`src/rtl/seg_scan_if.sv`:
```
// Display-side bundle for seg_scan_ctrl: captured display inputs and the
// active-low pin outputs. The slave modport is the controller's view.
interface seg_scan_if;
   logic [15:0] value;
   logic [3:0]  blank;
   logic [3:0]  minus;
   logic [3:0]  dp_mask;
   logic [6:0]  seg;
   logic [3:0]  an;
   logic        dp;
   logic        frame;

   modport master (
      output value, blank, minus, dp_mask,
      input  seg, an, dp, frame
   );

   modport slave (
      input  value, blank, minus, dp_mask,
      output seg, an, dp, frame
   );
endinterface

```
`src/rtl/seg_scan_ctrl.sv`:
```
// Time-multiplexed four-digit seven-segment scanner. Inputs are captured
// once per frame into shadow registers so a frame never shows mixed values.
module seg_scan_ctrl #(
   parameter int DIGIT_TICKS = 100000
) (
   input logic       clkin,
   input logic       btnR,
   seg_scan_if.slave bus
);

   localparam int             PW       = $clog2(DIGIT_TICKS);
   localparam logic [PW-1:0]  PRE_LAST = PW'(DIGIT_TICKS - 1);
   localparam logic [PW-1:0]  PRE_ONE  = PW'(1);

   typedef enum logic {ST_OFF = 1'b0, ST_SCAN = 1'b1} state_t;

   state_t        r_state;
   logic [PW-1:0] r_pre;
   logic [1:0]    r_idx;
   logic [15:0]   r_val;
   logic [3:0]    r_blank;
   logic [3:0]    r_minus;
   logic [3:0]    r_dpm;
   logic [6:0]    r_seg;
   logic [3:0]    r_an;
   logic          r_dp;
   logic          r_frame;

   state_t        w_state_nxt;
   logic [PW-1:0] w_pre_nxt;
   logic [1:0]    w_idx_nxt;
   logic          w_load;
   logic [15:0]   w_val_nxt;
   logic [3:0]    w_blank_nxt;
   logic [3:0]    w_minus_nxt;
   logic [3:0]    w_dpm_nxt;
   logic [3:0]    w_nib;
   logic [6:0]    w_seg_nxt;
   logic [3:0]    w_an_nxt;
   logic          w_dp_nxt;

   function automatic logic [6:0] hex_to_seg(input logic [3:0] nib);
      case (nib)
         4'h0:    hex_to_seg = 7'h40;
         4'h1:    hex_to_seg = 7'h79;
         4'h2:    hex_to_seg = 7'h24;
         4'h3:    hex_to_seg = 7'h30;
         4'h4:    hex_to_seg = 7'h19;
         4'h5:    hex_to_seg = 7'h12;
         4'h6:    hex_to_seg = 7'h02;
         4'h7:    hex_to_seg = 7'h78;
         4'h8:    hex_to_seg = 7'h00;
         4'h9:    hex_to_seg = 7'h10;
         4'hA:    hex_to_seg = 7'h08;
         4'hB:    hex_to_seg = 7'h03;
         4'hC:    hex_to_seg = 7'h46;
         4'hD:    hex_to_seg = 7'h21;
         4'hE:    hex_to_seg = 7'h06;
         4'hF:    hex_to_seg = 7'h0E;
         default: hex_to_seg = 7'h7F;
      endcase
   endfunction

   // Next-state, shadow reload and decode of the digit shown after this edge.
   always_comb begin
      w_state_nxt = r_state;
      w_pre_nxt   = r_pre;
      w_idx_nxt   = r_idx;
      w_load      = 1'b0;
      case (r_state)
         ST_OFF: begin
            w_state_nxt = ST_SCAN;
            w_pre_nxt   = '0;
            w_idx_nxt   = 2'd0;
            w_load      = 1'b1;
         end
         ST_SCAN: begin
            if (r_pre == PRE_LAST) begin
               w_pre_nxt = '0;
               w_idx_nxt = r_idx + 2'd1;
               w_load    = (r_idx == 2'd3);
            end else begin
               w_pre_nxt = r_pre + PRE_ONE;
            end
         end
         default: begin
            w_state_nxt = ST_OFF;
         end
      endcase

      if (w_load) begin
         w_val_nxt   = bus.value;
         w_blank_nxt = bus.blank;
         w_minus_nxt = bus.minus;
         w_dpm_nxt   = bus.dp_mask;
      end else begin
         w_val_nxt   = r_val;
         w_blank_nxt = r_blank;
         w_minus_nxt = r_minus;
         w_dpm_nxt   = r_dpm;
      end

      // Decode priority: blank over minus over hex nibble.
      w_nib = w_val_nxt[{w_idx_nxt, 2'b00} +: 4];
      if (w_blank_nxt[w_idx_nxt]) begin
         w_an_nxt  = 4'hF;
         w_seg_nxt = 7'h7F;
         w_dp_nxt  = 1'b1;
      end else begin
         w_an_nxt  = ~(4'b0001 << w_idx_nxt);
         w_seg_nxt = w_minus_nxt[w_idx_nxt] ? 7'h3F : hex_to_seg(w_nib);
         w_dp_nxt  = ~w_dpm_nxt[w_idx_nxt];
      end
   end

   // State, counters, shadow and output registers.
   always_ff @(posedge clkin or posedge btnR) begin
      if (btnR) begin
         r_state <= ST_OFF;
         r_pre   <= '0;
         r_idx   <= 2'd0;
         r_val   <= 16'h0000;
         r_blank <= 4'hF;
         r_minus <= 4'h0;
         r_dpm   <= 4'h0;
         r_seg   <= 7'h7F;
         r_an    <= 4'hF;
         r_dp    <= 1'b1;
         r_frame <= 1'b0;
      end else begin
         r_state <= w_state_nxt;
         r_pre   <= w_pre_nxt;
         r_idx   <= w_idx_nxt;
         r_val   <= w_val_nxt;
         r_blank <= w_blank_nxt;
         r_minus <= w_minus_nxt;
         r_dpm   <= w_dpm_nxt;
         r_seg   <= w_seg_nxt;
         r_an    <= w_an_nxt;
         r_dp    <= w_dp_nxt;
         r_frame <= w_load;
      end
   end

   assign bus.seg   = r_seg;
   assign bus.an    = r_an;
   assign bus.dp    = r_dp;
   assign bus.frame = r_frame;

endmodule

```
`src/flat_wrapper.sv`:
```
// flat-port wrapper written by rule: the top's interface ports become plain ports
module seg_scan_ctrl_flat 
#(
   parameter int DIGIT_TICKS = 100000
)
  (clkin, btnR, bus_value, bus_blank, bus_minus, bus_dp_mask, bus_seg, bus_an, bus_dp, bus_frame);
  seg_scan_if bus_i ();
  input logic clkin;
  input logic btnR;
  input wire logic [$bits(bus_i.value)-1:0] bus_value;
  input wire logic [$bits(bus_i.blank)-1:0] bus_blank;
  input wire logic [$bits(bus_i.minus)-1:0] bus_minus;
  input wire logic [$bits(bus_i.dp_mask)-1:0] bus_dp_mask;
  output wire logic [$bits(bus_i.seg)-1:0] bus_seg;
  output wire logic [$bits(bus_i.an)-1:0] bus_an;
  output wire logic [$bits(bus_i.dp)-1:0] bus_dp;
  output wire logic [$bits(bus_i.frame)-1:0] bus_frame;
  assign bus_i.value = bus_value;
  assign bus_i.blank = bus_blank;
  assign bus_i.minus = bus_minus;
  assign bus_i.dp_mask = bus_dp_mask;
  assign bus_seg = bus_i.seg;
  assign bus_an = bus_i.an;
  assign bus_dp = bus_i.dp;
  assign bus_frame = bus_i.frame;
  seg_scan_ctrl #(.DIGIT_TICKS(DIGIT_TICKS)) u_core (.clkin(clkin), .btnR(btnR), .bus(bus_i));
endmodule
```
`config.mk`:
```
export PLATFORM = ihp-sg13g2
export DESIGN_NAME = seg_scan_ctrl_flat
export DESIGN_NICKNAME = d
export VERILOG_FILES = /design/src/rtl/seg_scan_if.sv /design/src/rtl/seg_scan_ctrl.sv /design/src/flat_wrapper.sv
export SDC_FILE = /design/constraint.sdc
export NUM_CORES = 1
export LEC_CHECK = 0
export BUFFER_PORTS_ARGS = -buffer_cell sg13g2_buf_2
export CORE_MARGIN = 22
export CORE_UTILIZATION = 62
export DETAILED_ROUTE_END_ITERATION = 10
export PLACE_DENSITY = 0.87
export SLEW_MARGIN = 40
export SYNTH_ARGS = -nofsm -noshare
export SYNTH_HDL_FRONTEND = slang
export SYNTH_SLANG_ARGS = --single-unit
```
`constraint.sdc`:
```
create_clock -name clkin -period 3.8 [get_ports clkin]
set_clock_uncertainty 0.1 [all_clocks]
set_input_delay 0.76 -clock clkin [delete_from_list [all_inputs] [get_ports clkin]]
set_output_delay 0.76 -clock clkin [all_outputs]
set_load 0.02 [all_outputs]
```
Yosys cells after proc, flatten, opt, wreduce, memory -nomap -nowiden
Memories as Yosys holds them, arrays and structs flattened.
Index checks and enable logic that the tools add are counted.
Storage, ports and cells
  word-level logic and storage cells: 42
  register bits: 61
  bits of input ports: 30
  memories kept: 1
  memory bits (read-only): 112
Memories
  (no name shown): depth 16, width 7, rd ports 1, clocked after Yosys merged registers in 0, wr ports 0, line seg_scan_ctrl.sv:43  | case (nib)
Cells by class
  add/subtract/negate cells: 2
  shift-type cells: 2
  multiplexer cells: 20
  equality and inequality tests: 2
  $lt $le $gt $ge: 1
  bitwise operators: 3
Operators with widths (number)
  $pmux 17 s2: 1
  $add 17x1->17 const B: 1
  $eq 17x17->1 const B: 1
  $mux 17: 1
  $mux 16: 1
  $mux 4: 4
  $shiftx 16x5->4: 1
  $mux 7: 2
  $bmux 1 s2: 3
  $mux 1: 5
  $not 4->4: 1
  $pmux 2 s2: 1
  $shl 1x2->4 const A: 1
  $lt 2x3->1 const B: 1
  $add 2x1->2 const B: 1
  $eq 2x2->1 const B: 1
  $mux 2: 1
  $not 1->1: 2
  $pmux 1 s2: 1

Longest topological paths before layout
Gate-level depths: netlist of the first run.
  depth in word-level cells: 8
  gate-level depth with buffers: 11
  gate-level depth less buffers: 9

Worst setup path before layout of the first run
No wires, ideal clock.
  path kind: reg2reg
  start point: reg u_core.r_pre[10]
  end point: reg u_core.r_seg[6] (netlist: u_core.bus.seg[6])
  stages on the path, launching flop included: 11
  buffers on the path: 1
  setup time: 0.128 ns
  path slack: 2.041 ns
  data arrival time: 1.531 ns
  cells stage by stage: dfrbpq_1 > nor2b_2 > nand4_1 > or4_1 > o21ai_1 > buf_8 > nand2b_2 > a21o_1 > or4_1 > nand3_1 > a21oi_1
On the way
  cells in the longest elaborated chain, start to end: 8
Ends and longest elaborated chain
  start, declared: line seg_scan_ctrl.sv:18  | logic [PW-1:0] r_pre;
  start signal, assigned: line seg_scan_ctrl.sv:132  | r_pre <= w_pre_nxt;
  $eq 17x17->1 (*): line seg_scan_ctrl.sv:78  | if (r_pre == PRE_LAST) begin
  $mux 1: line seg_scan_ctrl.sv:78
  $pmux 1 s2: line seg_scan_ctrl.sv:70  | case (r_state)
  $mux 16 or $mux 4 (tied branches): line seg_scan_ctrl.sv:91  | if (w_load) begin
  $shiftx 16x5->4 or $bmux 1 s2 (tied branches): line seg_scan_ctrl.sv:104, seg_scan_ctrl.sv:111
  $mem_v2 16x7 or $mux 1 (tied branches)
  $mux 7: line seg_scan_ctrl.sv:111  | w_seg_nxt = w_minus_nxt[w_idx_nxt] ? 7'h3F : hex_to_seg(w_nib);
  $mux 7 (*): line seg_scan_ctrl.sv:105  | if (w_blank_nxt[w_idx_nxt]) begin
  end signal, assigned: line seg_scan_ctrl.sv:138  | r_seg <= w_seg_nxt;
  end, declared: line seg_scan_ctrl.sv:24  | logic [6:0] r_seg;
Every way passes the cells marked *; elsewhere a longest branch is shown, timed or not. The select of a mux whose other input is x is not followed.

Worst setup path in the final report of the first run
  start point: reg u_core.r_pre[10]
  end point: reg u_core.r_seg[0] (netlist: u_core.bus.seg[0])
Same word-level chain as after synthesis.

==> reports/metrics.cfg, run 1 <==
[cts]
cts-root-buf=buf_4
clock_latency_ns=0.33
cts_resized=0
numClockSinks=61
cts.clk_slew.worst_paths_ns=0.03
cts_tree=done
ctsHoldBuffers=0
cts_buffers=17
cts_setup_buffers=0
cts_buffer_depth=2
htreeDepth=4

[floorplanning]
initial_core_util=0.6533
fp.dieW_um=139.1
core-area_um2=8578
die_y_um=139.1
die_area_um2=19340
taps=0
rows=24
io_pins=43

[place]
io_buffers=42
dp_hpwl_mm=6.880
placed_area_um2=6015
gp_congestion=0.5218
post-place-ws_ns=1.576
dp_cells=357

[power_and_ir_drop]
vdd_drop_max_v=0.001996
p_int_mw=1.282
power.leakage_nw=176.7
switching_share=0.1611
pwr-share-clk=0.322
switchingPower_mw=0.2463
p_comb_frac=0.074
power.density_nw_per_um2=238.0
seq_power_share=0.604

[drt]
via_count=2294
ant_nets=0
via_per_inst=6.085
drc_errors=0
wire_per_inst_um=23.88
drtIter0Drc=113
firstDrtPassIters=4
routed_wl_mm=9.001

[grt]
antenna_found_initial=0
metal4_usage=0.0009650
grt_pass1_vias=2417
grt_pass1_wl_mm=14.70
grt_busiest_layer=Metal2
gr-usage-metal3=0.1133
grt-ovfl-total=0
grt_max_degree=17
use_metal2=0.1677
grt_use_total=0.06886

[critical_path]
cp.arrival_ns=2.37
end_kind=register
slowest_delay_ns=0.39
cp_num_buf_inv=1
crit_family=simple AND/OR/NAND/NOR gates
path_cells=nor2b_2 > nand4_1 > or4_1 > o21ai_1 > nand2b_1 > a22oi_1 > buf_1 > nor2_1 > nor2b_1 > nor4_2
worstPathRequired_ns=3.90
cp_slowest_cell=o21ai_1
critPathKind=register to register
cp_max_fo=8
cp-start-kind=register

[layout]
multi_input_area_um2=2355
stdcell_count=377
drive_gt1_frac=0.1804
finalInstanceArea_um2=6423
syn_to_final_growth_pct=14.60
layout.nets=406
n_fill_cell=371
final_util=0.7487
diodes=0
seq_area_um2=2988

[sta]
maxSlewViolCount=0
fmax_ghz=0.4416
setup_viol=0
drv_fanout=1
worst_pin_slew_ns=0.4566
setup_ws_ns=1.536
post-route-min-period_ns=2.264
hold_viol=0
timing.slew.headroom=0.8179
finalCritPeriodShare=0.5959
setup_tns_ns=0
grt_setup_unrepaired=no

[yosys]
syn-num-nets=335
synthesis.area_um2=5605
syn_avg_cell_area_um2=18.38
synth_seq_cells=61
synth_warnings=1
syn_inst=305
ys.flop_type=dfrbpq_1
yosysSeqAreaShare=0.5332
ys_types=38

[outcome]
failed_checks=fanout limit
status=complete, but fails checks

[run]
drv_cap=0

[min_path]
min_path_type=register to register

## through the flow
stage,power (mW),hold WS (ns)
6_report,1.529,0.2076
3_3_place_gp,1.040,0.1845
2_1_floorplan,1.009,0.1728
4_1_cts,1.536,0.2077
5_1_grt,1.580,0.2312
3_5_place_dp,1.044,0.1990
## power by group through the flow
stage	clock network [mW]	logic (mW)	registers, mW
finish	0.492	0.114	0.923
global route	0.529	0.124	0.927
CTS	0.498	0.114	0.924
detailed placement	0	0.113	0.931
global placement	0	0.110	0.930
floorplan	0	0.0814	0.927
## worst reg2reg max path, stage delays in order, from the launching register on
cell and delay [ns]:
dfrbpq_1 0.23, nor2b_2 0.13, nand4_1 0.20, or4_1 0.27
o21ai_1 0.39, nand2b_1 0.12, a22oi_1 0.20, buf_1 0.20
nor2_1 0.10, nor2b_1 0.09, nor4_2 0.10
## sequential cells by signal, summed over array words and instances, names as in the netlist, 2 cells and up
name            cells
u_core.r_minus      4
u_core.r_blank      4
u_core.r_idx        2
u_core.r_pre       17
u_core.r_val       16
u_core.bus.seg      7
u_core.bus.an       4
u_core.r_dpm        4
## cell usage in the layout, fill, tap and decap left out, drive strengths merged, types with 4 or more instances in the layout
cell type  instances
buf               83
dfrbpq            61
nor2              33
mux2              32
inv               23
nand2             19
a21oi             18
nand3             13
o21ai             11
xnor2             11
nor2b              9
and2               8
xor2               8
a22oi              6
nand4              5
nand2b             5
nor3               5
or3                4
or2                4
## final timing paths
path / start / slack [ns] / cells past startpoint / to
max reg2reg: u_core.r_pre[10]$_DFF_PP0_ / 1.54 / 10 / u_core.bus.seg[0]$_DFF_PP1_
max: u_core.r_pre[10]$_DFF_PP0_ / 1.54 / 10 / u_core.bus.seg[0]$_DFF_PP1_
max in group asynchronous: btnR / 2.20 / 5 / u_core.r_val[3]$_DFF_PP0_
min reg2reg: u_core.r_blank[0]$_DFF_PP1_ / 0.21 / 2 / u_core.r_blank[0]$_DFF_PP1_
min in group asynchronous: btnR / 0.64 / 2 / u_core.r_pre[7]$_DFF_PP0_
min: u_core.r_blank[0]$_DFF_PP1_ / 0.21 / 2 / u_core.r_blank[0]$_DFF_PP1_
## cell type report
class                   instances  area share
flip-flops and latches         61      0.4653
inverters                      20     0.01695
clock inverters                 3    0.002542
tie cells                       1    0.001130
clock buffers                  17     0.06102
repair buffers                 66     0.08644
multi-input cells             209      0.3667
## cells in the mapped netlist (2+ instances only)
master / n / share of area
inv_1: 20 / 0.019
nor2b_1: 8 / 0.013
nand2b_1: 4 / 0.0065
xor2_1: 8 / 0.021
a22oi_1: 6 / 0.012
nor3_2: 2 / 0.0058
and2_1: 8 / 0.013
and4_1: 3 / 0.0078
mux2_1: 31 / 0.10
or3_1: 4 / 0.0091
nand4_1: 5 / 0.0097
buf_2: 2 / 0.0032
dfrbpq_1: 61 / 0.53
a21oi_1: 17 / 0.028
a221oi_1: 3 / 0.0078
buf_1: 9 / 0.012
buf_8: 2 / 0.0084
and3_1: 3 / 0.0068
o21ai_1: 11 / 0.018
or2_1: 4 / 0.0065
nand2_1: 18 / 0.023
nand3_1: 13 / 0.021
or4_1: 2 / 0.0052
nor3_1: 3 / 0.0049
nor2_1: 32 / 0.041
a21o_1: 2 / 0.0045
xnor2_1: 11 / 0.028
nand3b_1: 3 / 0.0068
## metal layers
metal   vias up  routed length (um)  part of all wire
Metal1     1230                   -                 -
Metal2     1036                4563              0.51
Metal3       28                4304              0.48
Metal4        0                 133             0.015
Metal5        -                   0                 0
## logic make-up (layout without fill, tap and decap cells)
| logic type | count (synthesis) | after routing | synth area share |
|---|---|---|---|
| simple gates | 118 | 118 | 0.1952 |
| flops | 61 | 61 | 0.5332 |
| compound gates | 40 | 40 | 0.07183 |
| buf+inv | 34 | 106 | 0.04532 |
| mux | 32 | 32 | 0.1039 |
| xor+xnor | 19 | 19 | 0.04921 |
| other cells | 1 | 1 | 0.001295 |
No activity file was read; power rests on OpenSTA's default activity.
==> run 2: changes to the inputs <==
--- a/config.mk
+++ b/config.mk
@@ -7,9 +7,9 @@
 export LEC_CHECK = 0
 export BUFFER_PORTS_ARGS = -buffer_cell sg13g2_buf_2
 export CORE_MARGIN = 22
-export CORE_UTILIZATION = 62
+export CORE_UTILIZATION = 57
 export DETAILED_ROUTE_END_ITERATION = 10
-export PLACE_DENSITY = 0.87
+export PLACE_DENSITY = 0.81
 export SLEW_MARGIN = 40
 export SYNTH_ARGS = -nofsm -noshare
 export SYNTH_HDL_FRONTEND = slang
==> constraint.sdc (replaced) <==
create_clock -name clkin -period 2.1 [get_ports clkin]
set_clock_uncertainty 0.1 [all_clocks]
set_input_delay 0.42 -clock clkin [delete_from_list [all_inputs] [get_ports clkin]]
set_output_delay 0.42 -clock clkin [all_outputs]
set_load 0.02 [all_outputs]
==> run 2 against run 1 <==
The run still ends with fanout limit unresolved. Sequential share of layout area decreased by 0.86 points. Wire length grew 2.4%. Critical endpoint is now u_core.bus.seg[1]$_DFF_PP1_. Largest power group unchanged. Sequential power up 81%. Global-route usage decreased by 0.25 points. Final area grew 1.9%. Register-to-register slack got worse by 1.4 ns.
==> reports/metrics.cfg, run 2 (synthesis results as in run 1) <==
[floorplanning]
taps=0
die_y_um=143.2
io_pins=43
rows=26
die_area_um2=20490
initial_core_util=0.5767
core-area_um2=9718
fp.dieW_um=143.2

[sta]
finalCritPeriodShare=0.9343
grt_setup_unrepaired=no
setup_tns_ns=0
timing.slew.headroom=0.8810
hold_viol=0
maxSlewViolCount=0
drv_fanout=1
post-route-min-period_ns=1.962
hold_ws_ns=0.1237
worst_pin_slew_ns=0.2983
fmax_ghz=0.5097
setup_viol=0

[power_and_ir_drop]
seq_power_share=0.603
power.density_nw_per_um2=423.4
switching_share=0.1615
power.leakage_nw=241.4
switchingPower_mw=0.4474
total_power_mw=2.771
pwr-share-clk=0.320
p_comb_frac=0.077
p_int_mw=2.323
vdd_drop_max_v=0.005862

[cts]
cts-root-buf=buf_4
cts.clk_slew.worst_paths_ns=0.03
numClockSinks=61
cts_buffers=17
clock_latency_ns=0.33
htreeDepth=4
cts_tree=done
cts_buffer_depth=2

[outcome]
failed_checks=fanout limit
status=complete, but fails checks

[grt]
grt_max_degree=17
grt-ovfl-total=0
grt_use_total=0.06637
antenna_found_initial=0
grt_pass1_vias=2436
grt_pass1_wl_mm=14.76

[layout]
layout.nets=419
syn_to_final_growth_pct=16.77
mostFrequentLayoutCells=61 x dfrbpq_1, 48 x buf_2, 32 x nor2_1
n_fill_cell=450
largest_register_ffs=17
diodes=0
multi_input_area_um2=2355
final_util=0.6735
regMostFlops=u_core.r_pre
final_common_cell=dfrbpq_1
stdcell_count=390
drive_gt1_frac=0.1923
seq_area_um2=2988

[place]
gp_congestion=0.5021
dp_cells=366
dp_hpwl_mm=7.302
io_buffers=42

[critical_path]
cp.arrival_ns=2.05
r2r_end=u_core.bus.seg[1]$_DFF_PP1_
cp_max_fo=7
end_kind=register
critPathKind=register to register
worstPathRequired_ns=2.19
r2r_setup_slack_ns=0.14
reg2reg_depth=11
r2r_start=u_core.r_pre[10]$_DFF_PP0_
cp-start-kind=register

[min_path]
min_path_type=input pin to register
worst_hold_path.endpoint=u_core.r_blank[1]$_DFF_PP1_
hold_path_startpoint=bus_blank[1]
worstHoldPathCells=2

[drt]
firstDrtPassIters=4
ant_nets=0
drc_errors=0
via_per_inst=6.031
wl_metal3_mm=4.281
wl_metal2_mm=4.724
via_count=2352
wire_per_inst_um=23.64
metal4_length_um=214
routed_wl_mm=9.221
drtIter0Drc=139

[run]
drv_cap=0

-- run 2: changes by cell type in the layout (fill, tap and decap cells not counted), sizes merged --
cell / before / now
buf: 83 / 96
-- run 2: worst max-delay path, cell delays in order (launching register included) --
cell,delay (ns)
dfrbpq_1,0.21
nor2b_2,0.12
nand4_1,0.20
or4_1,0.28
o21ai_1,0.11
buf_2,0.12
buf_2,0.13
nand2b_2,0.08
a21oi_2,0.16
nand2_2,0.08
xnor2_1,0.11
a221oi_1,0.12
-- run 2: repair_timing --
| action | in CTS | in global routing |
|---|---|---|
| hold buffers | 0 | 0 |
| setup buffers | 0 | 4 |
| setup endpoints to repair | 2 | 14 |
| resized for setup | 1 | 1 |
-- run 2: power groups by stage --
stage	sequential [mW]	combinational [mW]	clock (mW)
2_1_floorplan	1.68	0.147	0
3_3_place_gp	1.68	0.204	0
3_5_place_dp	1.68	0.212	0
4_1_cts	1.67	0.213	0.901
5_1_grt	1.68	0.233	0.944
6_report	1.67	0.213	0.887
-- run 2: how the worst max path moves through the flow --
stage                                from  depth (start not counted)                     endpoint  slack, ns
3_5_place_dp   u_core.r_pre[10]$_DFF_PP0_                          8    u_core.r_val[9]$_DFF_PP0_       0.02
6_report       u_core.r_pre[10]$_DFF_PP0_                         11  u_core.bus.seg[1]$_DFF_PP1_       0.14
3_3_place_gp   u_core.r_pre[10]$_DFF_PP0_                          8   u_core.r_val[13]$_DFF_PP0_       0.13
4_1_cts        u_core.r_pre[10]$_DFF_PP0_                          8    u_core.r_val[9]$_DFF_PP0_       0.06
2_1_floorplan                        btnR                          1   u_core.bus.an[0]$_DFF_PP1_       0.30
5_1_grt        u_core.r_pre[10]$_DFF_PP0_                          9  u_core.bus.seg[6]$_DFF_PP1_       0.02
-- run 2: through the flow --
stage / area, um^2 / setup WS [ns]
finish: 6545 / 0.1379
global route: 6545 / 0.01616
CTS: 6496 / 0.05812
detailed placement: 6086 / 0.02248
global placement: 6086 / 0.1333
floorplan: 5605 / 0.3017
-- run 2: layer usage --
layer	up-vias	GRT usage	share of wire
Metal5	-	0	0
Metal4	0	0	0.023
Metal3	52	0.1087	0.46
Metal2	1042	0.1634	0.51
Metal1	1258	-	-
-- run 2: area by class of cell --
cell class,count,area share
Inverter,20,0.01663
Multi-Input combinational cell,209,0.3599
Sequential cell,61,0.4566
Tie cell,1,0.001109
Clock inverter,3,0.002495
Clock buffer,17,0.05988
Timing Repair Buffer,79,0.1034
